**src/rtl/gcd_binary_param_pkg.sv**
```systemverilog
// Shared definitions for the binary GCD core: one-hot state encodings and
// the default i_count width helper.
package gcd_pkg;

    localparam logic [3:0] QI    = 4'b0001;
    localparam logic [3:0] QSUB  = 4'b0010;
    localparam logic [3:0] QMULT = 4'b0100;
    localparam logic [3:0] QDONE = 4'b1000;

    typedef enum logic [3:0] {
        ST_I    = QI,
        ST_SUB  = QSUB,
        ST_MULT = QMULT,
        ST_DONE = QDONE
    } state_t;

    // Room for up to WIDTH-1 common factors of two.
    function automatic int gcd_cnt_w(input int width);
        return $clog2(width) + 1;
    endfunction

endpackage

```
**src/rtl/gcd_binary_param_if.sv**
```systemverilog
// Start/Ack handshake, operand and result bundle of the binary GCD core.
// Steps exists only when GCD_STEP_COUNT_EN is defined.
interface gcd_binary_param_if #(
    parameter int WIDTH = 8,
    parameter int CNT_W = gcd_pkg::gcd_cnt_w(WIDTH)
`ifdef GCD_STEP_COUNT_EN
    , parameter int STEP_W = 8
`endif
);
    logic             SCEN;
    logic             Start;
    logic             Ack;
    logic [WIDTH-1:0] Ain;
    logic [WIDTH-1:0] Bin;
    logic [WIDTH-1:0] A;
    logic [WIDTH-1:0] B;
    logic [WIDTH-1:0] AB_GCD;
    logic [CNT_W-1:0] i_count;
    logic             q_I;
    logic             q_Sub;
    logic             q_Mult;
    logic             q_Done;
`ifdef GCD_STEP_COUNT_EN
    logic [STEP_W-1:0] Steps;

    modport master (
        output SCEN, Start, Ack, Ain, Bin,
        input  A, B, AB_GCD, i_count, q_I, q_Sub, q_Mult, q_Done, Steps
    );
    modport slave (
        input  SCEN, Start, Ack, Ain, Bin,
        output A, B, AB_GCD, i_count, q_I, q_Sub, q_Mult, q_Done, Steps
    );
`else
    modport master (
        output SCEN, Start, Ack, Ain, Bin,
        input  A, B, AB_GCD, i_count, q_I, q_Sub, q_Mult, q_Done
    );
    modport slave (
        input  SCEN, Start, Ack, Ain, Bin,
        output A, B, AB_GCD, i_count, q_I, q_Sub, q_Mult, q_Done
    );
`endif
endinterface

```
**src/rtl/gcd_binary_param_sub_step.sv**
```systemverilog
// One reduction step of Stein's algorithm: combinational next A/B, a flag to
// count a common factor of two, and a done flag when the odd GCD is found.
module gcd_sub_step #(
    parameter int WIDTH = 8
) (
    input  logic [WIDTH-1:0] a,
    input  logic [WIDTH-1:0] b,
    output logic [WIDTH-1:0] a_nxt,
    output logic [WIDTH-1:0] b_nxt,
    output logic             inc_i,
    output logic             done
);

    // Priority-ordered reduction rules; zero operands terminate immediately.
    always_comb begin
        a_nxt = a;
        b_nxt = b;
        inc_i = 1'b0;
        done  = 1'b0;
        if (a == '0) begin
            done = 1'b1;
        end else if (b == '0) begin
            done = 1'b1;
        end else if (a == b) begin
            done = 1'b1;
        end else if (!a[0] && !b[0]) begin
            a_nxt = a >> 1;
            b_nxt = b >> 1;
            inc_i = 1'b1;
        end else if (!a[0]) begin
            a_nxt = a >> 1;
        end else if (!b[0]) begin
            b_nxt = b >> 1;
        end else if (a > b) begin
            a_nxt = a - b;
        end else begin
            b_nxt = b - a;
        end
    end

endmodule

```
**src/rtl/gcd_binary_param.sv**
```systemverilog
// Binary (Stein) GCD core with Start/Ack handshake, SCEN single-step gating
// and one-hot state outputs. Optional step counter: GCD_STEP_COUNT_EN.
module gcd_binary_param
    import gcd_pkg::*;
#(
    parameter int WIDTH = 8,
    parameter int CNT_W = gcd_cnt_w(WIDTH)
`ifdef GCD_STEP_COUNT_EN
    , parameter int STEP_W = 8
`endif
) (
    input  logic              Clk,
    input  logic              Reset,
    gcd_binary_param_if.slave bus
);

    state_t           state_r, state_s;
    logic [WIDTH-1:0] a_r, a_s;
    logic [WIDTH-1:0] b_r, b_s;
    logic [WIDTH-1:0] ab_r, ab_s;
    logic [CNT_W-1:0] icnt_r, icnt_s;
    logic [WIDTH-1:0] step_a_s, step_b_s;
    logic             step_inc_s, step_done_s;
`ifdef GCD_STEP_COUNT_EN
    logic [STEP_W-1:0] steps_r, steps_s;
`endif

    gcd_sub_step #(.WIDTH(WIDTH)) u_sub_step (
        .a     (a_r),
        .b     (b_r),
        .a_nxt (step_a_s),
        .b_nxt (step_b_s),
        .inc_i (step_inc_s),
        .done  (step_done_s)
    );

    // Next-state and next-data; nothing moves unless SCEN is high.
    always_comb begin
        state_s = state_r;
        a_s     = a_r;
        b_s     = b_r;
        ab_s    = ab_r;
        icnt_s  = icnt_r;
`ifdef GCD_STEP_COUNT_EN
        steps_s = steps_r;
`endif
        if (bus.SCEN) begin
            case (state_r)
                ST_I: begin
                    if (bus.Start) begin
                        a_s     = bus.Ain;
                        b_s     = bus.Bin;
                        icnt_s  = '0;
`ifdef GCD_STEP_COUNT_EN
                        steps_s = '0;
`endif
                        state_s = ST_SUB;
                    end else begin
                        state_s = ST_I;
                    end
                end
                ST_SUB: begin
`ifdef GCD_STEP_COUNT_EN
                    if (steps_r != '1) begin
                        steps_s = steps_r + STEP_W'(1);
                    end else begin
                        steps_s = steps_r;
                    end
`endif
                    if (step_done_s) begin
                        // Only a zero A selects B; every other exit has the result in A.
                        ab_s    = (a_r == '0) ? b_r : a_r;
                        state_s = ST_MULT;
                    end else begin
                        a_s = step_a_s;
                        b_s = step_b_s;
                        if (step_inc_s) begin
                            icnt_s = icnt_r + CNT_W'(1);
                        end else begin
                            icnt_s = icnt_r;
                        end
                    end
                end
                ST_MULT: begin
                    if (icnt_r == '0) begin
                        state_s = ST_DONE;
                    end else begin
                        ab_s   = ab_r << 1;
                        icnt_s = icnt_r - CNT_W'(1);
                    end
                end
                ST_DONE: begin
                    if (bus.Ack) begin
                        state_s = ST_I;
                    end else begin
                        state_s = ST_DONE;
                    end
                end
                default: begin
                    state_s = ST_I;
                end
            endcase
        end else begin
            state_s = state_r;
        end
    end

    // State and data registers.
    always_ff @(posedge Clk or posedge Reset) begin
        if (Reset) begin
            state_r <= ST_I;
            a_r     <= '0;
            b_r     <= '0;
            ab_r    <= '0;
            icnt_r  <= '0;
`ifdef GCD_STEP_COUNT_EN
            steps_r <= '0;
`endif
        end else begin
            state_r <= state_s;
            a_r     <= a_s;
            b_r     <= b_s;
            ab_r    <= ab_s;
            icnt_r  <= icnt_s;
`ifdef GCD_STEP_COUNT_EN
            steps_r <= steps_s;
`endif
        end
    end

    assign bus.A       = a_r;
    assign bus.B       = b_r;
    assign bus.AB_GCD  = ab_r;
    assign bus.i_count = icnt_r;
    assign bus.q_I     = state_r[0];
    assign bus.q_Sub   = state_r[1];
    assign bus.q_Mult  = state_r[2];
    assign bus.q_Done  = state_r[3];
`ifdef GCD_STEP_COUNT_EN
    assign bus.Steps   = steps_r;
`endif

endmodule

```
**src/flat_wrapper.sv**
```systemverilog
// flat-port wrapper written by rule: the top's interface ports become plain ports
module gcd_binary_param_flat import gcd_pkg::*;
#(
    parameter int WIDTH = 8,
    parameter int CNT_W = gcd_cnt_w(WIDTH)

)
  (Clk, Reset, bus_SCEN, bus_Start, bus_Ack, bus_Ain, bus_Bin, bus_A, bus_B, bus_AB_GCD, bus_i_count, bus_q_I, bus_q_Sub, bus_q_Mult, bus_q_Done);
  gcd_binary_param_if #(.WIDTH(WIDTH), .CNT_W(CNT_W)) bus_i ();
  input  logic Clk;
  input  logic Reset;
  input wire logic [$bits(bus_i.SCEN)-1:0] bus_SCEN;
  input wire logic [$bits(bus_i.Start)-1:0] bus_Start;
  input wire logic [$bits(bus_i.Ack)-1:0] bus_Ack;
  input wire logic [$bits(bus_i.Ain)-1:0] bus_Ain;
  input wire logic [$bits(bus_i.Bin)-1:0] bus_Bin;
  output wire logic [$bits(bus_i.A)-1:0] bus_A;
  output wire logic [$bits(bus_i.B)-1:0] bus_B;
  output wire logic [$bits(bus_i.AB_GCD)-1:0] bus_AB_GCD;
  output wire logic [$bits(bus_i.i_count)-1:0] bus_i_count;
  output wire logic [$bits(bus_i.q_I)-1:0] bus_q_I;
  output wire logic [$bits(bus_i.q_Sub)-1:0] bus_q_Sub;
  output wire logic [$bits(bus_i.q_Mult)-1:0] bus_q_Mult;
  output wire logic [$bits(bus_i.q_Done)-1:0] bus_q_Done;
  assign bus_i.SCEN = bus_SCEN;
  assign bus_i.Start = bus_Start;
  assign bus_i.Ack = bus_Ack;
  assign bus_i.Ain = bus_Ain;
  assign bus_i.Bin = bus_Bin;
  assign bus_A = bus_i.A;
  assign bus_B = bus_i.B;
  assign bus_AB_GCD = bus_i.AB_GCD;
  assign bus_i_count = bus_i.i_count;
  assign bus_q_I = bus_i.q_I;
  assign bus_q_Sub = bus_i.q_Sub;
  assign bus_q_Mult = bus_i.q_Mult;
  assign bus_q_Done = bus_i.q_Done;
  gcd_binary_param #(.WIDTH(WIDTH), .CNT_W(CNT_W)) u_core (.Clk(Clk), .Reset(Reset), .bus(bus_i));
endmodule
```
**config.mk**
```make
export PLATFORM = ihp-sg13g2
export DESIGN_NAME = gcd_binary_param_flat
export DESIGN_NICKNAME = d
export VERILOG_FILES = /design/src/rtl/gcd_binary_param_pkg.sv /design/src/rtl/gcd_binary_param_if.sv /design/src/rtl/gcd_binary_param_sub_step.sv /design/src/rtl/gcd_binary_param.sv /design/src/flat_wrapper.sv
export SDC_FILE = /design/constraint.sdc
export NUM_CORES = 1
export LEC_CHECK = 0
export ABC_AREA = 1
export ABC_CLOCK_PERIOD_IN_PS = 2100
export BUFFER_PORTS_ARGS = -buffer_cell sg13g2_buf_2
export CAP_MARGIN = 10
export CELL_PAD_IN_SITES_DETAIL_PLACEMENT = 1
export CELL_PAD_IN_SITES_GLOBAL_PLACEMENT = 1
export CORE_AREA = 18 18 135 138
export DETAILED_ROUTE_END_ITERATION = 8
export DIE_AREA = 0 0 153 156
export PLACE_DENSITY = 0.7
export SETUP_SLACK_MARGIN = 0.15
export SKIP_CTS_REPAIR_TIMING = 1
export SLEW_MARGIN = 5
export SYNTH_ARGS = -nofsm -noshare
export SYNTH_HDL_FRONTEND = slang
export SYNTH_SLANG_ARGS = --single-unit
```
**constraint.sdc**
```tcl
create_clock -name Clk -period 2.1 [get_ports Clk]
set_input_delay 0.315 -clock Clk [delete_from_list [all_inputs] [get_ports Clk]]
set_output_delay 0.315 -clock Clk [all_outputs]
set_load 0.005 [all_outputs]
```
==> impl_metrics.yaml, run 1 <==
run_status:
  status: "completed"
hold_path:
  hold_path_class: "input port to flop"
  hold_start: "bus_Start"
final_layout:
  num-fill-cells: 1072
  nets: 489
  design_area_mm2: 0.00531
  multi_input_area_mm2: 0.00266
  antenna_cells: 0
  postLayoutCoreUtil: 0.389
  layout-drive-gt1-share: 0.182
  layout.area.seq_mm2: 0.00157
  syn2layout_area_growth_pct: 14.7
synth:
  yosys_warnings: 1
  synth_area_per_cell_um2: 12.1
  synth.cell_area_mm2: 0.00463
  yosysUniqueCellTypes: 29
  synth_comb_area_leader: "simple AND/OR/NAND/NOR gates"
  yosys.area_share.simple: 0.379
  syn_nets: 405
  yosysMostFrequentCell: "nand2_1"
  synth_commonest_cells: "nand2_1, inv_1, dfrbpq_1"
  synth.yosys.seq_area_share: 0.339
  synthFlopType: "dfrbpq_1"
  yosys-mux-area-fraction: 0.00392
  yosysTopAreaCell: "dfrbpq_1"
  synthXorXnorAreaFrac: 0.0470
  synth-compound-area-share: 0.144
  synthCells: 384
  synth-seq-cells: 32
  synthTopCellsByArea: "dfrbpq_1, nand2_1, a21oi_1, o21ai_1, inv_1"
  synth_top_area_frac: 0.339
critical_path:
  cp.arrival_ps: 1880
  startpoint: "u_core.bus.A[3]"
  critPathMaxFanout: 6
  criticalPathCategory: "flop to flop"
  endpoint_kind: "flop"
  crit_required_ps: 2220
  worstReg2RegStart: "u_core.bus.A[3]"
  start_kind: "flop"
power:
  clkPwrFrac: 0.090
  switching_share: 0.412
  p_int_uw: 2030
  vdd.ir_drop.worst_mv: 23.9
  p_sw_uw: 1420
  p_per_area_mw_per_mm2: 650
  seq_power_share: 0.396
  p_leak_uw: 0.496
  p_comb_frac: 0.513
cts:
  cts_buffers: 9
  path_clk_slew_ps: 40
  clkSinkCount: 32
  cts_htree_levels: 3
  clockBufferDepth: 2
  root_buffer: "buf_4"
  clock_latency_ps: 230
  tritoncts: "built"
sta:
  clock_skew_ps: 6.24
  fin_setup_tns_ps: 0
  post-route-min-period_ps: 1760
  rsz0062_at_grt: "no"
  min_period_over_period: 0.840
  relSlewSlack: 0.898
  final-hold-violation-count: 0
  setup_viol: 0
  finalMaxSlewViolations: 0
  clock.fmax_mhz: 567
  drv_fanout: 0
  tightest_slew_ps: 255
placement:
  place_area_mm2: 0.00516
  place.gp.congestion: 0.488
  portBuffers: 52
  hpwl_um: 9500
drt:
  drt-total-wl_um: 11700
  drtIter0Drc: 150
  via_per_inst: 5.74
  drt_pass1_iterations: 4
  ant_nets: 0
  drt_drc_violations_left: 0
  wl_per_cell_um: 25.2
  via_count: 2673
floorplan:
  start_util: 0.339
  die_w_um: 153
  n_tap_cell: 0
  die_h_um: 156
  num_io_pins: 53
  coreArea_mm2: 0.0137
  dieArea_mm2: 0.0239
  rows: 31
grt:
  grt_max_degree: 9
  grt-ovfl-total: 0
  grt_usage: 0.0691
  grt_pass1_wl_um: 18500
  grt_pass1_vias: 2863
  antenna_found_initial: 0
flow_run:
  maxCapViolations: 0
==> cells by family (layout without fill, tap and decap cells) <==
logic type | count (synthesis) | count (layout)
xor+xnor | 15 | 15
simple gates | 215 | 215
mux | 1 | 1
buf+inv | 53 | 135
flops | 32 | 32
compound gates | 68 | 68
==> cells in the final DEF, fill, tap and decap left out <==
cell	instances
xnor2_1	11
inv_4	3
a22oi_1	9
and2_1	3
nor2b_2	1
nor3_1	7
a21oi_2	3
xor2_1	4
buf_4	10
nor2_2	6
nor2_1	30
mux2_1	1
dfrbpq_1	32
inv_1	40
o21ai_1	26
nand4_1	7
nand3_1	18
nor2b_1	5
nand3b_1	4
a21o_1	3
a21oi_1	26
buf_2	53
nand2_2	9
nand2_1	110
nand2b_1	14
buf_1	29
nor4_1	1
a221oi_1	1
==> registers in the layout (all words and copies together), names as in the netlist <==
signal and cells:
u_core.bus.i_count 4, u_core.state_r 4, u_core.bus.B 8, u_core.bus.AB_GCD 8
u_core.bus.A 8
==> critical path, stage by stage, from the launching register on <==
cell and delay (ps):
dfrbpq_1 310, inv_4 50, nand2_1 110, nand2_2 120, nor2_2 100, nand4_1 220, nand2_2 90, nand2_2 60
nand3b_1 60, buf_4 110, nor2_2 40, nand2_2 70, buf_1 180, nand2b_1 110, nand2_1 40
==> final cells by class <==
cell class / instances / area share
Clock buffer: 9 / 0.0246
Inverter: 43 / 0.0471
Multi-Input combinational cell: 299 / 0.500
Sequential cell: 32 / 0.295
Timing Repair Buffer: 83 / 0.133
==> per-layer routing <==
layer	wire length, µm	share of wire	up-vias	global-route usage
Metal1	-	-	1431	-
Metal2	6480	0.55	1204	0.183
Metal3	5030	0.43	38	0.104
Metal4	223	0.019	0	0
Metal5	0	0	-	0
==> per-stage QoR <==
| stage | worst slack [ps] | total power (µW) | instances | hold WS (ps) |
|---|---|---|---|---|
| after floorplan | 647 | 2540 | 384 | 286 |
| after global placement | 310 | 3120 | 455 | 295 |
| after detailed placement | 289 | 3150 | 455 | 308 |
| after CTS | 265 | 3470 | 464 | 258 |
| after global routing | 155 | 3740 | 466 | 243 |
| final | 336 | 3460 | 466 | 268 |
==> power by group through the flow <==
stage | clock, µW | combinational, µW | sequential (µW)
after floorplan | 0 | 1210 | 1330
after detailed placement | 0 | 1770 | 1380
final | 312 | 1770 | 1370
after CTS | 319 | 1780 | 1380
after global routing | 346 | 1990 | 1410
after global placement | 0 | 1740 | 1370
==> final timing paths <==
check,endpoint,slack (ps),cells after the start
hold / removal,u_core.state_r[1],270,3
setup reg to reg,u_core.bus.B[7],340,14
min in group asynchronous,u_core.bus.A[0],430,2
max in group asynchronous,u_core.bus.B[3],1130,4
setup / recovery,u_core.bus.B[7],340,14
hold reg to reg,u_core.bus.i_count[1],320,2
Power figures use the tool's default switching activity.
==> run 2, diff against run 1 <==
ABC_AREA = 0   (was 1)
ABC_CLOCK_PERIOD_IN_PS = 1800   (was 2100)
CORE_AREA = 18 18 142 145   (was 18 18 135 138)
DIE_AREA = 0 0 160 163   (was 0 0 153 156)
PLACE_DENSITY = 0.68   (was 0.7)
clock period = 1.8 ns   (was 2.1 ns; I/O delays follow)
==> impl_metrics.yaml, run 2 <==
drt:
  via_per_inst: 6.54
  drt-total-wl_um: 14900
  wl_per_cell_um: 29.8
  drtIter0Drc: 203
  via_count: 3282
  drt_pass1_iterations: 4
  drt_drc_violations_left: 0
  ant_nets: 0
power:
  seq_power_share: 0.339
  p_leak_uw: 0.552
  p_per_area_mw_per_mm2: 789
  p_comb_frac: 0.584
  p_int_uw: 2850
  switching_share: 0.414
  p_sw_uw: 2010
  vdd.ir_drop.worst_mv: 8.31
  clkPwrFrac: 0.077
sta:
  min_period_over_period: 0.886
  clock.fmax_mhz: 627
  setup_viol: 0
  final-hold-violation-count: 0
  clock_skew_ps: 6.90
  drv_fanout: 0
  tightest_slew_ps: 362
  relSlewSlack: 0.855
  rsz0062_at_grt: "yes"
  fin_setup_tns_ps: 0
  post-route-min-period_ps: 1590
  finalMaxSlewViolations: 0
  setup_slack_ps: 205
critical_path:
  start_kind: "flop"
  cp.arrival_ps: 1700
  crit_required_ps: 1910
  worstReg2RegStart: "u_core.bus.B[6]"
  cp_slowest_cell: "dfrbpq_1"
  endpoint_kind: "flop"
  criticalPathCategory: "flop to flop"
  cpMostUsedCell: "and4_1"
  critPathMaxStageDelay_ps: 190
  startpoint: "u_core.bus.B[6]"
  crit_chain: "xnor2_1, nor2b_2, buf_1, nand4_1, buf_2, and4_1, a22oi_1, buf_4, or2_1, and4_1"
  critPathMaxFanout: 8
cts:
  clockBufferDepth: 2
  root_buffer: "buf_4"
  cts_htree_levels: 3
  tritoncts: "built"
  path_clk_slew_ps: 40
  clock_latency_ps: 230
  cts_buffers: 9
  clkSinkCount: 32
placement:
  dp_slack_ps: 35.0
  place.gp.congestion: 0.479
  place_area_mm2: 0.00573
  dp_cells: 472
  hpwl_um: 11500
  portBuffers: 52
synth:
  synthTopCellsByArea: "dfrbpq_1, a21oi_1, o21ai_1, mux2_1, nor2_1"
  syn_nets: 419
  synthCells: 398
  synth.cell_area_mm2: 0.00529
  synth.yosys.seq_area_share: 0.296
  synth-seq-cells: 32
  synthFlopType: "dfrbpq_1"
  synth_commonest_cells: "a21oi_1, nor2_1, dfrbpq_1"
  synth_area_per_cell_um2: 13.3
  synth_top_area_frac: 0.296
  yosysUniqueCellTypes: 33
  yosysMostFrequentCell: "a21oi_1"
  yosys_warnings: 1
  yosysTopAreaCell: "dfrbpq_1"
grt:
  grt_usage: 0.0773
  antenna_found_initial: 0
  grt_pass1_vias: 3341
  grt_max_degree: 9
  grt_pass1_wl_um: 22800
  grt-ovfl-total: 0
flow_run:
  maxCapViolations: 0
floorplan:
  die_w_um: 160
  rows: 33
  coreArea_mm2: 0.0154
  num_io_pins: 53
  n_tap_cell: 0
  dieArea_mm2: 0.0261
  start_util: 0.344
  die_h_um: 163
final_layout:
  layout-drive-gt1-share: 0.217
  num-fill-cells: 1183
  antenna_cells: 0
  multi_input_area_mm2: 0.00312
  syn2layout_area_growth_pct: 16.3
  layout.area.seq_mm2: 0.00159
  postLayoutCoreUtil: 0.400
  final_common_cell: "buf_2"
  final_cells: 502
  nets: 525
  layout_common_cells: "buf_2, buf_1, a21oi_1"
  design_area_mm2: 0.00615
hold_path:
  hold_path_class: "input port to flop"
  hold_start: "bus_SCEN"
run_status:
  status: "completed"
[run 2: cell types whose count changed in the layout (fill, tap and decap cells not counted), sizes merged, moves of 5 or more]
cell,delta
nor4,+10
inv,-18
a21o,+6
a221oi,+11
buf,+52
nor3,+15
and4,+5
or2,+8
a21oi,+12
nand3,+8
nand2,-98
mux2,+13
[run 2: power by group through the flow]
stage | registers, µW | logic (µW) | clock network (µW)
6_report | 1650 | 2840 | 375
2_1_floorplan | 1540 | 1940 | 0
5_1_grt | 1680 | 3130 | 419
3_5_place_dp | 1640 | 2540 | 0
4_1_cts | 1630 | 2570 | 390
3_3_place_gp | 1630 | 2500 | 0
[run 2: path summary, 6_finish.rpt]
check | endpoint | slack, ps | cells after the start
max in group asynchronous | u_core.bus.AB_GCD[7] | 990 | 4
min in group asynchronous | u_core.state_r[0] | 440 | 2
setup reg to reg | u_core.bus.B[4] | 210 | 10
hold / removal | u_core.state_r[2] | 230 | 2
setup / recovery | u_core.bus.B[4] | 210 | 10
hold reg to reg | u_core.bus.AB_GCD[7] | 330 | 1
[run 2: critical path, delay by kind of cell (launching register included)]
kind                   cells  cell delay, ps
buffers and inverters      3             400
XOR/XNOR                   1             140
flip-flops                 1             190
AO/OA/AOI/OAI              1             100
AND/OR/NAND/NOR            5             650
[run 2: cell families after synthesis]
family | synth area share
AO/OA/AOI/OAI | 0.191
XOR/XNOR | 0.0467
buffers and inverters | 0.122
flip-flops | 0.296
multiplexers | 0.0480
AND/OR/NAND/NOR | 0.296
[run 2: final cells by class]
class,count,area share
multi-input cells,301,0.507
flip-flops and latches,32,0.258
repair buffers,135,0.191
inverters,25,0.0221
clock buffers,9,0.0212
[run 2: routing by layer]
| metal | share of wire | routed length [µm] | vias to the layer above | GRT usage |
|---|---|---|---|---|
| Metal1 | - | - | 1631 | - |
| Metal2 | 0.51 | 7690 | 1553 | 0.192 |
| Metal3 | 0.45 | 6670 | 98 | 0.123 |
| Metal4 | 0.039 | 578 | 0 | 0.00391 |
| Metal5 | 0 | 0 | - | 0 |
[run 2: metrics by stage]
step / total power, µW / hold slack [ps]
global placement: 4130 / 313
global route: 5230 / 206
floorplan: 3480 / 295
finish: 4860 / 225
detailed placement: 4180 / 318
CTS: 4590 / 214
==> run 3, diff against run 2 <==
ABC_CLOCK_PERIOD_IN_PS = 1450   (was 1800)
MAX_ROUTING_LAYER = Metal4   (was default)
PLACE_DENSITY = 0.71   (was 0.68)
clock period = 1.45 ns   (was 1.8 ns; I/O delays follow)
==> impl_metrics.yaml, run 3 (synthesis results as in run 2) <==
grt:
  grt_max_degree: 9
  grt-ovfl-total: 0
  grt_pass1_vias: 3668
  antenna_found_initial: 0
  grt_usage: 0.117
  grt_pass1_wl_um: 24800
critical_path:
  worstReg2RegStart: "u_core.bus.B[4]"
  crit_chain: "nand2b_2, o21ai_1, buf_2, buf_1, or4_1, nand4_1, a221oi_1, buf_4, mux2_1, a21o_1"
  rr_worst_depth: 10
  startpoint: "u_core.bus.B[4]"
  cp.arrival_ps: 1780
  timing.rr.end: "u_core.bus.A[1]"
  critPathMaxFanout: 8
  crit_family: "buffers and inverters"
  critPathBufInv: 3
  cp_slowest_cell: "dfrbpq_2"
  endpoint_kind: "flop"
  start_kind: "flop"
  crit_required_ps: 1570
  criticalPathCategory: "flop to flop"
  critPathMaxStageDelay_ps: 210
  regToRegSetupSlack_ps: -210
drt:
  drt-total-wl_um: 16800
  wl_per_cell_um: 29.3
  drtIter0Drc: 194
  via_per_inst: 6.32
  via_count: 3629
  ant_nets: 0
  drt_pass1_iterations: 4
  drt_drc_violations_left: 0
sta:
  relSlewSlack: 0.875
  min_period_over_period: 1.15
  clock_skew_ps: 8.82
  fin_setup_tns_ps: -2920
  clock.fmax_mhz: 601
  tightest_slew_ps: 313
  finalMaxSlewViolations: 0
  rsz0062_at_grt: "yes"
  drv_fanout: 0
  setup_slack_ps: -213
  post-route-min-period_ps: 1660
  setup_viol: 29
  final-hold-violation-count: 0
final_layout:
  design_area_mm2: 0.00686
  final_common_cell: "buf_1"
  num-fill-cells: 1170
  postLayoutCoreUtil: 0.446
  syn2layout_area_growth_pct: 29.7
  layout-drive-gt1-share: 0.232
  layout_common_cells: "buf_1, buf_2, a21oi_1"
  multi_input_area_mm2: 0.00316
  antenna_cells: 0
  nets: 590
  layout.area.seq_mm2: 0.00159
power:
  p_sw_uw: 2720
  switching_share: 0.414
  seq_power_share: 0.305
  p_comb_frac: 0.612
  p_int_uw: 3850
  power_uw: 6570
  p_leak_uw: 0.511
  p_per_area_mw_per_mm2: 958
  clkPwrFrac: 0.083
  vdd.ir_drop.worst_mv: 9.41
cts:
  path_clk_slew_ps: 50
  root_buffer: "buf_4"
  cts_htree_levels: 3
  cts_buffers: 9
  clkSinkCount: 32
  clockBufferDepth: 2
  tritoncts: "built"
  clock_latency_ps: 230
floorplan:
  start_util: 0.344
  n_tap_cell: 0
  die_w_um: 160
  dieArea_mm2: 0.0261
  rows: 33
  die_h_um: 163
  coreArea_mm2: 0.0154
  num_io_pins: 53
run_status:
  violations: "setup timing"
  status: "finished, violations left"
placement:
  place.gp.congestion: 0.604
  place_area_mm2: 0.00634
  portBuffers: 52
  dp_slack_ps: -201
  hpwl_um: 13000
hold_path:
  min_path_cells: 2
  hold_start: "bus_SCEN"
  min_to: "u_core.state_r[2]"
  hold_path_class: "input port to flop"
flow_run:
  maxCapViolations: 0
==> run 3: worst reg2reg max path, stage delays in order, from the launching register on <==
cell and delay, ps:
dfrbpq_2 210, nand2b_2 120, o21ai_1 90, buf_2 130, buf_1 90, or4_1 100
nand4_1 130, a221oi_1 210, buf_4 190, mux2_1 170, a21o_1 110
==> run 3: metrics by stage <==
| step | hold slack, ps | cells |
|---|---|---|
| 2_1_floorplan | 286 | 398 |
| 6_report | 187 | 574 |
| 4_1_cts | 170 | 553 |
| 5_1_grt | 172 | 574 |
| 3_3_place_gp | 313 | 537 |
| 3_5_place_dp | 309 | 537 |
==> run 3: how the worst max path moves through the flow <==
| stage | end | cells past startpoint |
|---|---|---|
| floorplan | u_core.bus.A[7] | 10 |
| global placement | u_core.bus.A[3] | 9 |
| detailed placement | u_core.bus.A[3] | 10 |
| CTS | u_core.bus.A[2] | 9 |
| global route | u_core.bus.A[1] | 11 |
| finish | u_core.bus.A[1] | 10 |
==> run 3: per-layer routing <==
layer / vias up / routed length, µm / global-route usage
Metal2: 1704 / 8780 / 0.220
Metal5: - / 0 / -
Metal3: 160 / 6910 / 0.123
Metal4: 0 / 1110 / 0.00462
Metal1: 1765 / - / -
==> run 3: cell type report <==
class,instances,share of cell area
multi-input cells,301,0.461
repair buffers,200,0.260
flip-flops and latches,32,0.231
clock buffers,16,0.0265
inverters,25,0.0204
==> run 3: power groups by stage <==
stage	Sequential (µW)	Clock, µW	Combinational (µW)
floorplan	1930	0	2480
global placement	1980	0	3540
detailed placement	2000	0	3670
CTS	1990	556	3700
global route	2040	600	4420
finish	2000	546	4020
